**src/rtl/cfa_scan_ctrl.sv**
```systemverilog
// cfa_scan_ctrl: raster-scan (row, col) sequencer with Bayer phase and frame-position flags.
//   Inputs : clk, rst (sync, active-high), start, col_max, row_max, out_ready.
//   Outputs: out_valid, row, col, bayer_phase, first_pix, last_pix, border, busy, done.
//   Optional: define CFA_SCAN_BORDER_EN to build the outer-ring border flag (else tied 0).
module cfa_scan_ctrl #(
  parameter int rowBitWidth = 11,
  parameter int colBitWidth = 11,
  parameter logic [1:0] CFA_PATTERN = 2'b00
) (
  input  logic                   clk,
  input  logic                   rst,
  input  logic                   start,
  input  logic [colBitWidth-1:0] col_max,
  input  logic [rowBitWidth-1:0] row_max,
  input  logic                   out_ready,
  output logic                   out_valid,
  output logic [rowBitWidth-1:0] row,
  output logic [colBitWidth-1:0] col,
  output logic [1:0]             bayer_phase,
  output logic                   first_pix,
  output logic                   last_pix,
  output logic                   border,
  output logic                   busy,
  output logic                   done
);
  localparam logic [1:0] IDLE = 2'd0, RUN = 2'd1, DONE = 2'd2;
  localparam logic [rowBitWidth-1:0] R1 = 1;
  localparam logic [colBitWidth-1:0] C1 = 1;
  logic [1:0] state;
  logic [colBitWidth-1:0] cm, dc, nc;
  logic [rowBitWidth-1:0] rm, dr, nr;
  logic load, adv, fin, empty;
  // The next beat's coordinates and the dimensions it is judged against; in IDLE
  // that is the (0,0) beat of the frame about to be captured from the inputs.
  always_comb begin
    dc = state == IDLE ? col_max : cm;
    dr = state == IDLE ? row_max : rm;
    nc = (state == IDLE || col == cm - C1) ? '0 : col + C1;
    nr = state == IDLE ? '0 : (col == cm - C1 ? row + R1 : row);
  end
  assign load  = state == IDLE && start && col_max != '0 && row_max != '0;
  assign empty = state == IDLE && start && !load;
  assign adv   = state == RUN && out_valid && out_ready;
  assign fin   = adv && last_pix;
  always_ff @(posedge clk) begin
    if (rst) begin
      state       <= IDLE;
      cm          <= '0;
      rm          <= '0;
      out_valid   <= 1'b0;
      row         <= '0;
      col         <= '0;
      bayer_phase <= 2'b00;
      first_pix   <= 1'b0;
      last_pix    <= 1'b0;
      busy        <= 1'b0;
      done        <= 1'b0;
    end else begin
      state <= state == IDLE ? (load ? RUN : empty ? DONE : IDLE) : state == RUN ? (fin ? DONE : RUN) : IDLE;
      done  <= empty || fin;
      busy  <= state == IDLE ? start : state == RUN;
      if (load) begin
        cm <= col_max;
        rm <= row_max;
      end
      if (load || adv) begin
        out_valid   <= !fin;
        row         <= fin ? '0 : nr;
        col         <= fin ? '0 : nc;
        bayer_phase <= fin ? 2'b00 : {nr[0] ^ CFA_PATTERN[1], nc[0] ^ CFA_PATTERN[0]};
        first_pix   <= !fin && nr == '0 && nc == '0;
        last_pix    <= !fin && nr == dr - R1 && nc == dc - C1;
      end
    end
  end
`ifdef CFA_SCAN_BORDER_EN
  always_ff @(posedge clk) begin
    if (rst) border <= 1'b0;
    else if (load || adv) border <= !fin && (nr == '0 || nr == dr - R1 || nc == '0 || nc == dc - C1);
  end
`else
  assign border = 1'b0;
`endif
endmodule

```
**config.mk**
```make
export PLATFORM = asap7
export DESIGN_NAME = cfa_scan_ctrl
export DESIGN_NICKNAME = d
export VERILOG_FILES = /design/src/rtl/cfa_scan_ctrl.sv
export SDC_FILE = /design/constraint.sdc
export NUM_CORES = 1
export LEC_CHECK = 0
export BUFFER_PORTS_ARGS = -buffer_cell BUFx2_ASAP7_75t_R
export CAP_MARGIN = 20
export CELL_PAD_IN_SITES_DETAIL_PLACEMENT = 0
export CELL_PAD_IN_SITES_GLOBAL_PLACEMENT = 1
export CORE_MARGIN = 2.5
export CORE_UTILIZATION = 51
export CORNER = WC
export CTS_CLUSTER_SIZE = 40
export DETAILED_ROUTE_END_ITERATION = 6
export HOLD_SLACK_MARGIN = 5.0
export PLACE_DENSITY_LB_ADDON = 0.1
export SYNTH_ARGS = -nofsm -noshare
export SYNTH_HDL_FRONTEND = slang
export SYNTH_SLANG_ARGS = --single-unit
```
**constraint.sdc**
```tcl
# times in ps, capacitances in fF
create_clock -name clk -period 1858 [get_ports clk]
set_clock_uncertainty 5 [all_clocks]
set_input_delay 371.6 -clock clk [delete_from_list [all_inputs] [get_ports clk]]
set_output_delay 371.6 -clock clk [all_outputs]
set_load 1 [all_outputs]
```
==> key figures, run 1 <==
Pwr
  • Comb pwr share: 0.423
  • Seq pwr share: 0.378
  • Pwr dens: 1105 nW/µm²
  • Pint: 50.09 µW
  • Net Sw Frac: 0.3374
  • P_leak: 0.8293 µW
  • NetSw: 25.93 µW
  • VDD IR-drop max: 0.0005365 V
  • Clock power frac: 0.198

Cells and area
  • NumNets Final: 600
  • Area of the multi-input gates: 45.37 µm²
  • Share of post-route cells with drive strength above 1: 0.4243
  • N_diodes: 0
  • FILL cells: 782
  • Fin util: 0.5513
  • Sequential cell area: 14.58 µm²
  • Fin area: 69.53 µm²
  • Area Growth Syn to Fin: 3.427%

CTS
  • CTS tree: done
  • Clock root cell: BUFx4
  • Num Clock Sinks: 50
  • Worst skew pair latency: 88 ps
  • CTS H-tree lvls: 2
  • CTS Buf Count: 5
  • Post-CTS setup buffers: 0
  • CTS resizes: 0
  • Clock Path Buffers: 2
  • Post-CTS Hold Fix Bufs: 0
  • Clock transition at path regs: 42 ps

Place
  • Port bufs: 54
  • Routability cong.: 0.5520
  • Area of placed instances: 68.63 µm²
  • Post-DP HPWL: 1211 µm

Worst hold path
  • Hold Crit Depth: 1
  • Hold EP: out_valid
  • Worst hold path startpoint: out_valid
  • Hold Path Class: register to register

Logic synthesis
  • Count of different cell masters after synthesis: 46
  • XOR/XNOR share of the synthesized area: 0.1314
  • Mapped Area: 67.23 µm²
  • Mapped Nets: 595
  • Seq/Total Area, Yosys: 0.2169
  • Adder-Cell Fraction of Synth Area: 0
  • FFs w/ async S/R, synth: 0
  • Largest family of logic cells by synthesized area: simple AND/OR/NAND/NOR gates
  • #FFs+latches synth: 50
  • Yosys warnings: 1
  • Simple-gate area share of the yosys netlist: 0.3290
  • Syn Inst Count: 569
  • Synth Flop Type: DFFHQNx1
  • Post-synthesis compound-gate area fraction: 0.2145
  • Avg Cell Area, Syn: 0.1182 µm²

Timing
  • Final Hold Violating Endpoints: 0
  • Setup TNS Final: 0 ps
  • Actual slew at the worst max-slew pin: 246.9 ps
  • Slew margin rel.: 0.2284
  • Fin crit period: 935.2 ps
  • Final setup violation count: 0
  • Period utilization: 0.5034
  • FMAX: 1069 MHz
  • Slew Limit Fails: 0
  • Unrepaired setup endpoints after global routing: false

Setup path
  • Reg2reg end: last_pix
  • CP required: 1921 ps
  • R2r setup slk: 968 ps
  • Crit path max fanout: 14
  • Reg2reg start: state[0]
  • Kind of critical path: input port to register
  • R2r worst-path depth: 11
  • Startpoint class of the critical path: input port
  • CP endpoint kind: register
  • Worst Path Arrival: 998 ps

Floorplanning
  • # IOs: 56
  • Die width: 16.48 µm
  • Initial Util: 0.5330
  • Die area: 271.6 µm²
  • Core ar.: 126.1 µm²
  • Row cnt: 41
  • Die height: 16.48 µm

GRT
  • Total gr overflow: 0
  • Largest net degree at the start of global routing: 41
  • GRT Util Overall: 0.06931
  • Vias in the first global route: 4574
  • Global-route wire length before repair: 2397 µm

Drt
  • ANT nets after route: 0
  • WL M2: 638 µm
  • DR iter-0 viols: 106
  • DRC: 0
  • Wirelength per Cell: 2.352 µm
  • DR pass1 iterations: 4
  • DR WL M3: 709 µm
  • M4 WL: 152 µm
  • Total Wirelength: 1545 µm
  • Vias per std cell: 7.551
  • Via count: 4961

Outcome
  • Status: finished, final reports clean

Job
  • Maxcap violations: 0
==> sequential cells by signal, summed over array words and instances, names as in the netlist <==
name,flops
cm,11
col,11
rm,11
row,11
busy,1
done,1
first_pix,1
last_pix,1
out_valid,1
state,1
==> logic make-up (layout without fill, tap and decap cells) <==
family | Yosys count | count (layout)
AND/OR/NAND/NOR | 233 | 233
AO/OA/AOI/OAI | 125 | 125
buffers and inverters | 105 | 111
XOR/XNOR | 55 | 55
flip-flops | 50 | 50
other | 1 | 1
==> synth_stat cells, types with 12 or more instances <==
cell	n	area, µm²
INVx1	44	1.925
AND2x2	33	2.887
BUFx2	44	3.208
OAI21x1	12	1.400
AO21x1	26	2.274
NAND2x1	43	3.762
OR2x2	19	1.662
XOR2x2	12	1.925
AND3x1	23	2.012
OR4x1	14	1.429
DFFHQNx1	50	14.58
OR3x1	22	1.925
XNOR2x2	42	6.736
OA21x2	24	2.449
OA211x2	31	3.616
NOR2x1	40	3.499
==> power groups by stage <==
| stage | logic [µW] | clock network, µW | registers [µW] |
|---|---|---|---|
| CTS | 32.6 | 15.5 | 29.1 |
| floorplan | 31.8 | 0 | 29.2 |
| global placement | 32.3 | 0 | 30.1 |
| finish | 32.5 | 15.2 | 29.1 |
| detailed placement | 32.5 | 0 | 30.1 |
| global route | 34.2 | 16.3 | 29.2 |
==> layout make-up <==
| type | instances | area share |
|---|---|---|
| tap | 82 | 0.03439 |
| timing repair buffer | 59 | 0.06207 |
| inverter | 44 | 0.02768 |
| clock buffer | 8 | 0.01300 |
| tie | 1 | 0.0006291 |
| sequential | 50 | 0.2097 |
| multi-input combinational | 413 | 0.6525 |
==> metal layers <==
metal | track usage | share of wire | up-vias
M1 | - | - | 1959
M2 | 0.1636 | 0.41 | 2706
M3 | 0.1301 | 0.46 | 256
M4 | 0.02512 | 0.098 | 40
M5 | 0.01831 | 0.029 | 0
M6 | 0 | 0 | 0
M7 | 0 | 0 | -
==> how the worst max path moves through the flow <==
| stage | start | endpoint | slack (ps) |
|---|---|---|---|
| 2_1_floorplan | row_max[1] | last_pix | 939 |
| 3_3_place_gp | row_max[7] | col[3] | 837 |
| 3_5_place_dp | row_max[9] | col[1] | 829 |
| 4_1_cts | row_max[9] | col[1] | 924 |
| 5_1_grt | row_max[9] | col[1] | 904 |
| 6_report | row_max[9] | col[1] | 923 |
==> stage by stage <==
| step | hold WS [ps] | worst slack (ps) | instances | total power, µW |
|---|---|---|---|---|
| detailed placement | 89.62 | 829.2 | 649 | 62.65 |
| floorplan | 82.06 | 938.7 | 569 | 61.04 |
| global route | 94.10 | 904.2 | 657 | 79.71 |
| CTS | 90.76 | 923.9 | 657 | 77.17 |
| global placement | 86.18 | 837.0 | 649 | 62.46 |
| finish | 90.02 | 922.8 | 657 | 76.85 |
==> worst max-delay path: stages <==
cell	delay (ps)
BUFx2	33
OR4x1	62
OR5x1	95
NAND2x1	83
NAND2x1	89
INVx1	148
AO21x1	56
AO21x1	28
AND2x2	28
==> layout by cell type, fill, tap and decap left out, drive strengths merged, types with 7 or more instances in the layout <==
| cell type | netlist | layout |
|---|---|---|
| AND5 | 7 | 7 |
| AND3 | 25 | 25 |
| OA211 | 31 | 31 |
| XOR2 | 12 | 12 |
| DFFHQN | 50 | 50 |
| INV | 44 | 44 |
| AND4 | 12 | 12 |
| OR2 | 19 | 19 |
| OA21 | 24 | 24 |
| OAI21 | 12 | 12 |
| OR4 | 16 | 16 |
| AND2 | 33 | 33 |
| OR3 | 23 | 23 |
| NAND2 | 43 | 43 |
| XNOR2 | 43 | 43 |
| AO21 | 27 | 27 |
| NOR2 | 40 | 40 |
| AOI22 | 10 | 10 |
| BUF | 61 | 67 |
No activity file was read; power rests on OpenSTA's default activity.
==> inputs of run 2 (changes only) <==
--- a/config.mk
+++ b/config.mk
@@ -10,7 +10,7 @@
 export CELL_PAD_IN_SITES_DETAIL_PLACEMENT = 0
 export CELL_PAD_IN_SITES_GLOBAL_PLACEMENT = 1
 export CORE_MARGIN = 2.5
-export CORE_UTILIZATION = 51
+export CORE_UTILIZATION = 47
 export CORNER = WC
 export CTS_CLUSTER_SIZE = 40
 export DETAILED_ROUTE_END_ITERATION = 6
==> constraint.sdc (replaced) <==
# times in ps, capacitances in fF
create_clock -name clk -period 965 [get_ports clk]
set_clock_uncertainty 5 [all_clocks]
set_input_delay 193 -clock clk [delete_from_list [all_inputs] [get_ports clk]]
set_output_delay 193 -clock clk [all_outputs]
set_load 1 [all_outputs]
==> key figures, run 2 (same netlist as run 1, synthesis figures left out) <==
Outcome
  • Status: finished, final reports clean

GRT
  • Busiest grt layer: M2
  • Vias in the first global route: 4616 (+0.92%)
  • M3 Usage GRT: 0.1196 (-0.01048)
  • M4 Usage GRT: 0.02527 (+0.0001466)
  • Largest net degree at the start of global routing: 49 (+20%)
  • GRT Util Overall: 0.06569 (-0.003624)
  • Total gr overflow: 0 (unchanged)
  • Global-route wire length before repair: 2407 µm (+0.42%)
  • M2 GRT Util: 0.1580 (-0.005611)

Setup path
  • Crit path max fanout: 26 (+12)
  • Critical path's top delay family: simple AND/OR/NAND/NOR gates
  • Worst Path Buf+Inv: 1 (-1)
  • Worst Path Arrival: 894 ps (-104 ps)
  • CP required: 1028 ps (-893 ps)
  • Kind of critical path: register to register
  • Crit path largest cell delay: 136 ps (-12 ps)
  • Startpoint class of the critical path: register
  • R2r setup slk: 134 ps (-834 ps)
  • Slowest-stage cell, CP: DFFHQNx1
  • Cell breakdown of the critical path: AND5x2 -> AND3x2 -> XNOR2x2 -> OR5x1 -> BUFx2 -> OA211x2 -> AO21x1 -> XNOR2x2 -> AND5x1 -> AND5x1 -> AO32x1
  • CP endpoint kind: register

Floorplanning
  • Initial Util: 0.4874 (-0.04558)
  • Die width: 16.96 µm (+2.9%)
  • Core ar.: 137.9 µm² (+9.4%)
  • Die height: 16.96 µm (+2.9%)
  • # IOs: 56 (unchanged)
  • Die area: 287.6 µm² (+5.9%)
  • Row cnt: 43 (+4.9%)

CTS
  • CTS H-tree lvls: 2 (unchanged)
  • Clock Path Buffers: 2 (unchanged)
  • CTS Buf Count: 5 (unchanged)
  • CTS tree: done
  • CTS resizes: 0 (unchanged)
  • Num Clock Sinks: 50 (unchanged)
  • Clock transition at path regs: 48 ps (+6 ps)
  • Worst skew pair latency: 89 ps (+2 ps)
  • Post-CTS Hold Fix Bufs: 0 (unchanged)
  • Clock root cell: BUFx4
  • Post-CTS setup buffers: 0 (unchanged)

Timing
  • Final setup violation count: 0 (unchanged)
  • FMAX: 1203 MHz
  • Slew Limit Fails: 0 (unchanged)
  • Fin crit period: 831.0 ps
  • Period utilization: 0.8612
  • Final Hold Violating Endpoints: 0 (unchanged)
  • Unrepaired setup endpoints after global routing: false
  • Setup ws final: 134.0 ps (-788.8 ps)
  • Actual slew at the worst max-slew pin: 214.0 ps (-32.95 ps)
  • Setup TNS Final: 0 ps (unchanged)
  • Slew margin rel.: 0.3314 (+0.1030)
  • Hold_ws: 87.40 ps (-2.626 ps)

Pwr
  • P_leak: 0.8355 µW (+0.75%)
  • VDD IR-drop max: 0.0008928 V (+66%)
  • Pwr dens: 2145 nW/µm² (+94%)
  • Total power: 150.1 µW (+95%)

Cells and area
  • Fin util: 0.5073 (-0.04397)
  • Most common cell after layout, fill and taps aside: BUFx2
  • Share of post-route cells with drive strength above 1: 0.4273 (+0.002988)
  • NumNets Final: 603 (+0.50%)
  • Most frequent cells in the layout: 60 x BUFx2, 50 x DFFHQNx1, 44 x INVx1
  • Area Growth Syn to Fin: 4.078%
  • N_diodes: 0 (unchanged)

Drt
  • DRC: 0 (unchanged)
  • Wirelength per Cell: 2.358 µm (+0.29%)
  • DR iter-0 viols: 122 (+15%)
  • Via count: 5060 (+2.0%)
  • Vias per std cell: 7.620 (+0.92%)
  • ANT nets after route: 0 (unchanged)
  • DR pass1 iterations: 4 (unchanged)
  • Total Wirelength: 1566 µm (+1.4%)

Job
  • Maxcap violations: 0 (unchanged)

Place
  • Port bufs: 54 (unchanged)
  • Post-DP HPWL: 1222 µm (+0.93%)
  • Routability cong.: 0.5730 (+3.8%)
  • Dpl ws: 142.8 ps (-686.4 ps)

Worst hold path
  • Hold Path Class: register to register
==> run 2: report_power, final <==
part / internal (µW) / switching, µW / leakage [µW]
registers: 51.5 / 3.74 / 0.133
logic: 32.1 / 30.4 / 0.684
clock network: 14.5 / 17.0 / 0.0178
total: 98.2 / 51.1 / 0.836
==> run 2: worst paths after layout <==
kind / endpoint / depth (start not counted) / start
max: last_pix / 11 / cm[0]
min: out_valid / 1 / out_valid
max reg2reg: last_pix / 11 / cm[0]
min reg2reg: out_valid / 1 / out_valid
==> run 2: stage by stage <==
step	instances	cell area, µm²
after detailed placement	656	68.98
after floorplan	569	67.23
after global placement	656	68.98
after global routing	664	69.97
final	664	69.97
after CTS	664	69.97
==> run 2: per-layer routing <==
metal	vias to the layer above	share of wire	wire length (µm)
M7	-	0	0
M6	0	0	0
M5	0	0.031	49
M4	45	0.086	135
M3	247	0.45	697
M2	2803	0.44	683
M1	1965	-	-
==> run 2: layout make-up <==
| type | count | area (µm²) |
|---|---|---|
| tap | 86 | 2.508 |
| clock inverter | 1 | 0.07290 |
| clock buffer | 7 | 0.9185 |
| tie | 1 | 0.04374 |
| multi-input combinational | 413 | 45.37 |
| fill | 777 | 67.96 |
| sequential | 50 | 14.58 |
| inverter | 44 | 1.925 |
| timing repair buffer | 62 | 4.549 |
==> inputs of run 3 (changes only) <==
--- a/config.mk
+++ b/config.mk
@@ -6,14 +6,15 @@
 export NUM_CORES = 1
 export LEC_CHECK = 0
 export BUFFER_PORTS_ARGS = -buffer_cell BUFx2_ASAP7_75t_R
-export CAP_MARGIN = 20
+export CAP_MARGIN = 40
 export CELL_PAD_IN_SITES_DETAIL_PLACEMENT = 0
 export CELL_PAD_IN_SITES_GLOBAL_PLACEMENT = 1
-export CORE_MARGIN = 2.5
+export CORE_MARGIN = 1.5
 export CORE_UTILIZATION = 47
 export CORNER = WC
 export CTS_CLUSTER_SIZE = 40
 export DETAILED_ROUTE_END_ITERATION = 6
+export GPL_TIMING_DRIVEN = 0
 export HOLD_SLACK_MARGIN = 5.0
 export PLACE_DENSITY_LB_ADDON = 0.1
 export SYNTH_ARGS = -nofsm -noshare
==> key figures, run 3 (same netlist as run 1, synthesis figures left out) <==
Timing
  • Slew Limit Fails: 0 (unchanged)
  • Period utilization: 0.8449 (-0.01633)
  • Fin crit period: 815.3 ps (-15.76 ps)
  • Actual slew at the worst max-slew pin: 165.1 ps (-48.86 ps)
  • Final setup violation count: 0 (unchanged)
  • Slew margin rel.: 0.4840 (+0.1527)
  • Unrepaired setup endpoints after global routing: false
  • Setup TNS Final: 0 ps (unchanged)
  • Final Hold Violating Endpoints: 0 (unchanged)
  • FMAX: 1227 MHz (+1.9%)

Setup path
  • CP required: 1033 ps (+4 ps)
  • Worst setup path start: cm[3]
  • R2r setup slk: 150 ps (+16 ps)
  • Kind of critical path: register to register
  • CP endpoint kind: register
  • Crit path max fanout: 10 (-62%)
  • R2r worst-path depth: 13 (+2)
  • Worst Path Arrival: 883 ps (-11 ps)
  • Startpoint class of the critical path: register
  • Reg2reg end: last_pix
  • Crit path capture: last_pix
  • Reg2reg start: cm[3]

Floorplanning
  • Die area: 223.8 µm² (-22%)
  • Die width: 14.96 µm (-12%)
  • Initial Util: 0.4852 (-0.002206)
  • Die height: 14.96 µm (-12%)
  • Core ar.: 138.6 µm² (+0.45%)
  • # IOs: 56 (unchanged)
  • Row cnt: 43 (unchanged)

Cells and area
  • N_diodes: 0 (unchanged)
  • Most frequent cells in the layout: 98 x BUFx2, 50 x DFFHQNx1, 44 x INVx1
  • Area Growth Syn to Fin: 10.80%
  • Share of post-route cells with drive strength above 1: 0.4746 (+0.04727)
  • NumNets Final: 655 (+8.6%)
  • Final non-filler cell total: 716 (+7.8%)
  • Most common cell after layout, fill and taps aside: BUFx2

GRT
  • Vias in the first global route: 4693 (+1.7%)
  • Largest net degree at the start of global routing: 16 (-67%)
  • Total gr overflow: 0 (unchanged)
  • GRT Util Overall: 0.08616 (+0.02047)
  • Global-route wire length before repair: 2481 µm (+3.1%)

CTS
  • Post-CTS Hold Fix Bufs: 0 (unchanged)
  • Worst skew pair latency: 90 ps (about the same)
  • Clock root cell: BUFx4
  • Clock transition at path regs: 45 ps (-3 ps)
  • Clock Path Buffers: 2 (unchanged)
  • CTS H-tree lvls: 2 (unchanged)
  • CTS resizes: 0 (unchanged)
  • CTS Buf Count: 5 (unchanged)
  • Num Clock Sinks: 50 (unchanged)
  • CTS tree: done
  • Post-CTS setup buffers: 0 (unchanged)

Drt
  • DR WL M3: 748 µm (+7.3%)
  • Vias per std cell: 7.344 (-3.6%)
  • Wirelength per Cell: 2.257 µm (-4.3%)
  • Via count: 5258 (+3.9%)
  • ANT nets after route: 0 (unchanged)
  • DR iter-0 viols: 113 (-7.4%)
  • DRC: 0 (unchanged)
  • WL M2: 716 µm (+4.8%)
  • DR pass1 iterations: 3 (-1)
  • Total Wirelength: 1616 µm (+3.2%)
  • M4 WL: 115 µm (-15%)

Place
  • Cells after DPL: 708 (+7.9%)
  • Routability cong.: 0.5601 (-2.3%)
  • Post-DP HPWL: 1277 µm (+4.5%)
  • Port bufs: 53 (-1.9%)

Pwr
  • P_leak: 0.9330 µW (+12%)
  • Pwr dens: 2070 nW/µm² (-3.5%)
  • VDD IR-drop max: 0.0009490 V (+6.3%)

Worst hold path
  • Hold Path Class: register to register
  • Hold Crit Depth: 1 (unchanged)

Job
  • Maxcap violations: 0 (unchanged)

Outcome
  • Status: finished, final reports clean
-- run 3: cell count changes in the layout (fill, tap and decap cells not counted), moves of 2 or more --
cell and change:
BUFx2 +38, BUFx6f +8, BUFx4f +4, BUFx3 +2
-- run 3: worst min-delay path by stage --
stage | to | from | slack [ps]
after floorplan | out_valid | out_valid | 82
after global placement | out_valid | out_valid | 87
after detailed placement | out_valid | out_valid | 88
after CTS | out_valid | out_valid | 88
after global routing | out_valid | out_valid | 93
final | out_valid | out_valid | 88
-- run 3: power breakdown --
part / internal, µW / switching (µW) / total [µW]
Combinational: 36.8 / 33.1 / 70.7
Sequential: 51.5 / 2.95 / 54.6
Clock: 12.1 / 16.7 / 28.8
-- run 3: worst max-delay path, cell delays in order, from the launching register on --
cell      delay (ps)
DFFHQNx1         122
AND5x2            80
AND3x2            59
XNOR2x2           60
OR5x1             77
BUFx6f            37
BUFx6f            35
OA211x2           51
XNOR2x2           46
AND4x1            49
AND5x1            57
AND5x1            57
AO32x1            36
BUFx3             25
-- run 3: through the flow --
| stage | cell area (µm²) | hold WS [ps] | power, µW | util | setup WS, ps |
|---|---|---|---|---|---|
| 3_5_place_dp | 73.60 | 87.82 | 127.2 | 0.5312 | 155.1 |
| 4_1_cts | 74.49 | 88.27 | 154.8 | 0.5376 | 148.1 |
| 6_report | 74.49 | 87.89 | 154.2 | 0.5376 | 149.7 |
| 2_1_floorplan | 67.23 | 82.06 | 116.7 | - | 198.9 |
| 5_1_grt | 74.49 | 92.63 | 159.3 | 0.5376 | 128.5 |
| 3_3_place_gp | 73.60 | 86.54 | 126.5 | 0.5312 | 152.3 |
-- run 3: metal layers --
layer / track usage / vias up / part of all wire
M5: 0.02110 / 0 / 0.022
M2: 0.2136 / 2909 / 0.44
M6: 0 / 0 / 0
M3: 0.1647 / 250 / 0.46
M4: 0.01879 / 30 / 0.071
M7: 0 / - / 0
M1: - / 2069 / -
-- run 3: cell type report --
class                      count  area [µm²]
fill                         797       64.06
multi-input combinational    413       45.37
sequential                    50       14.58
buffer                        61       5.307
timing repair buffer          53       3.864
tap                           86       2.508
inverter                      44       1.925
clock buffer                   7      0.7873
clock inverter                 1      0.1021
tie                            1     0.04374
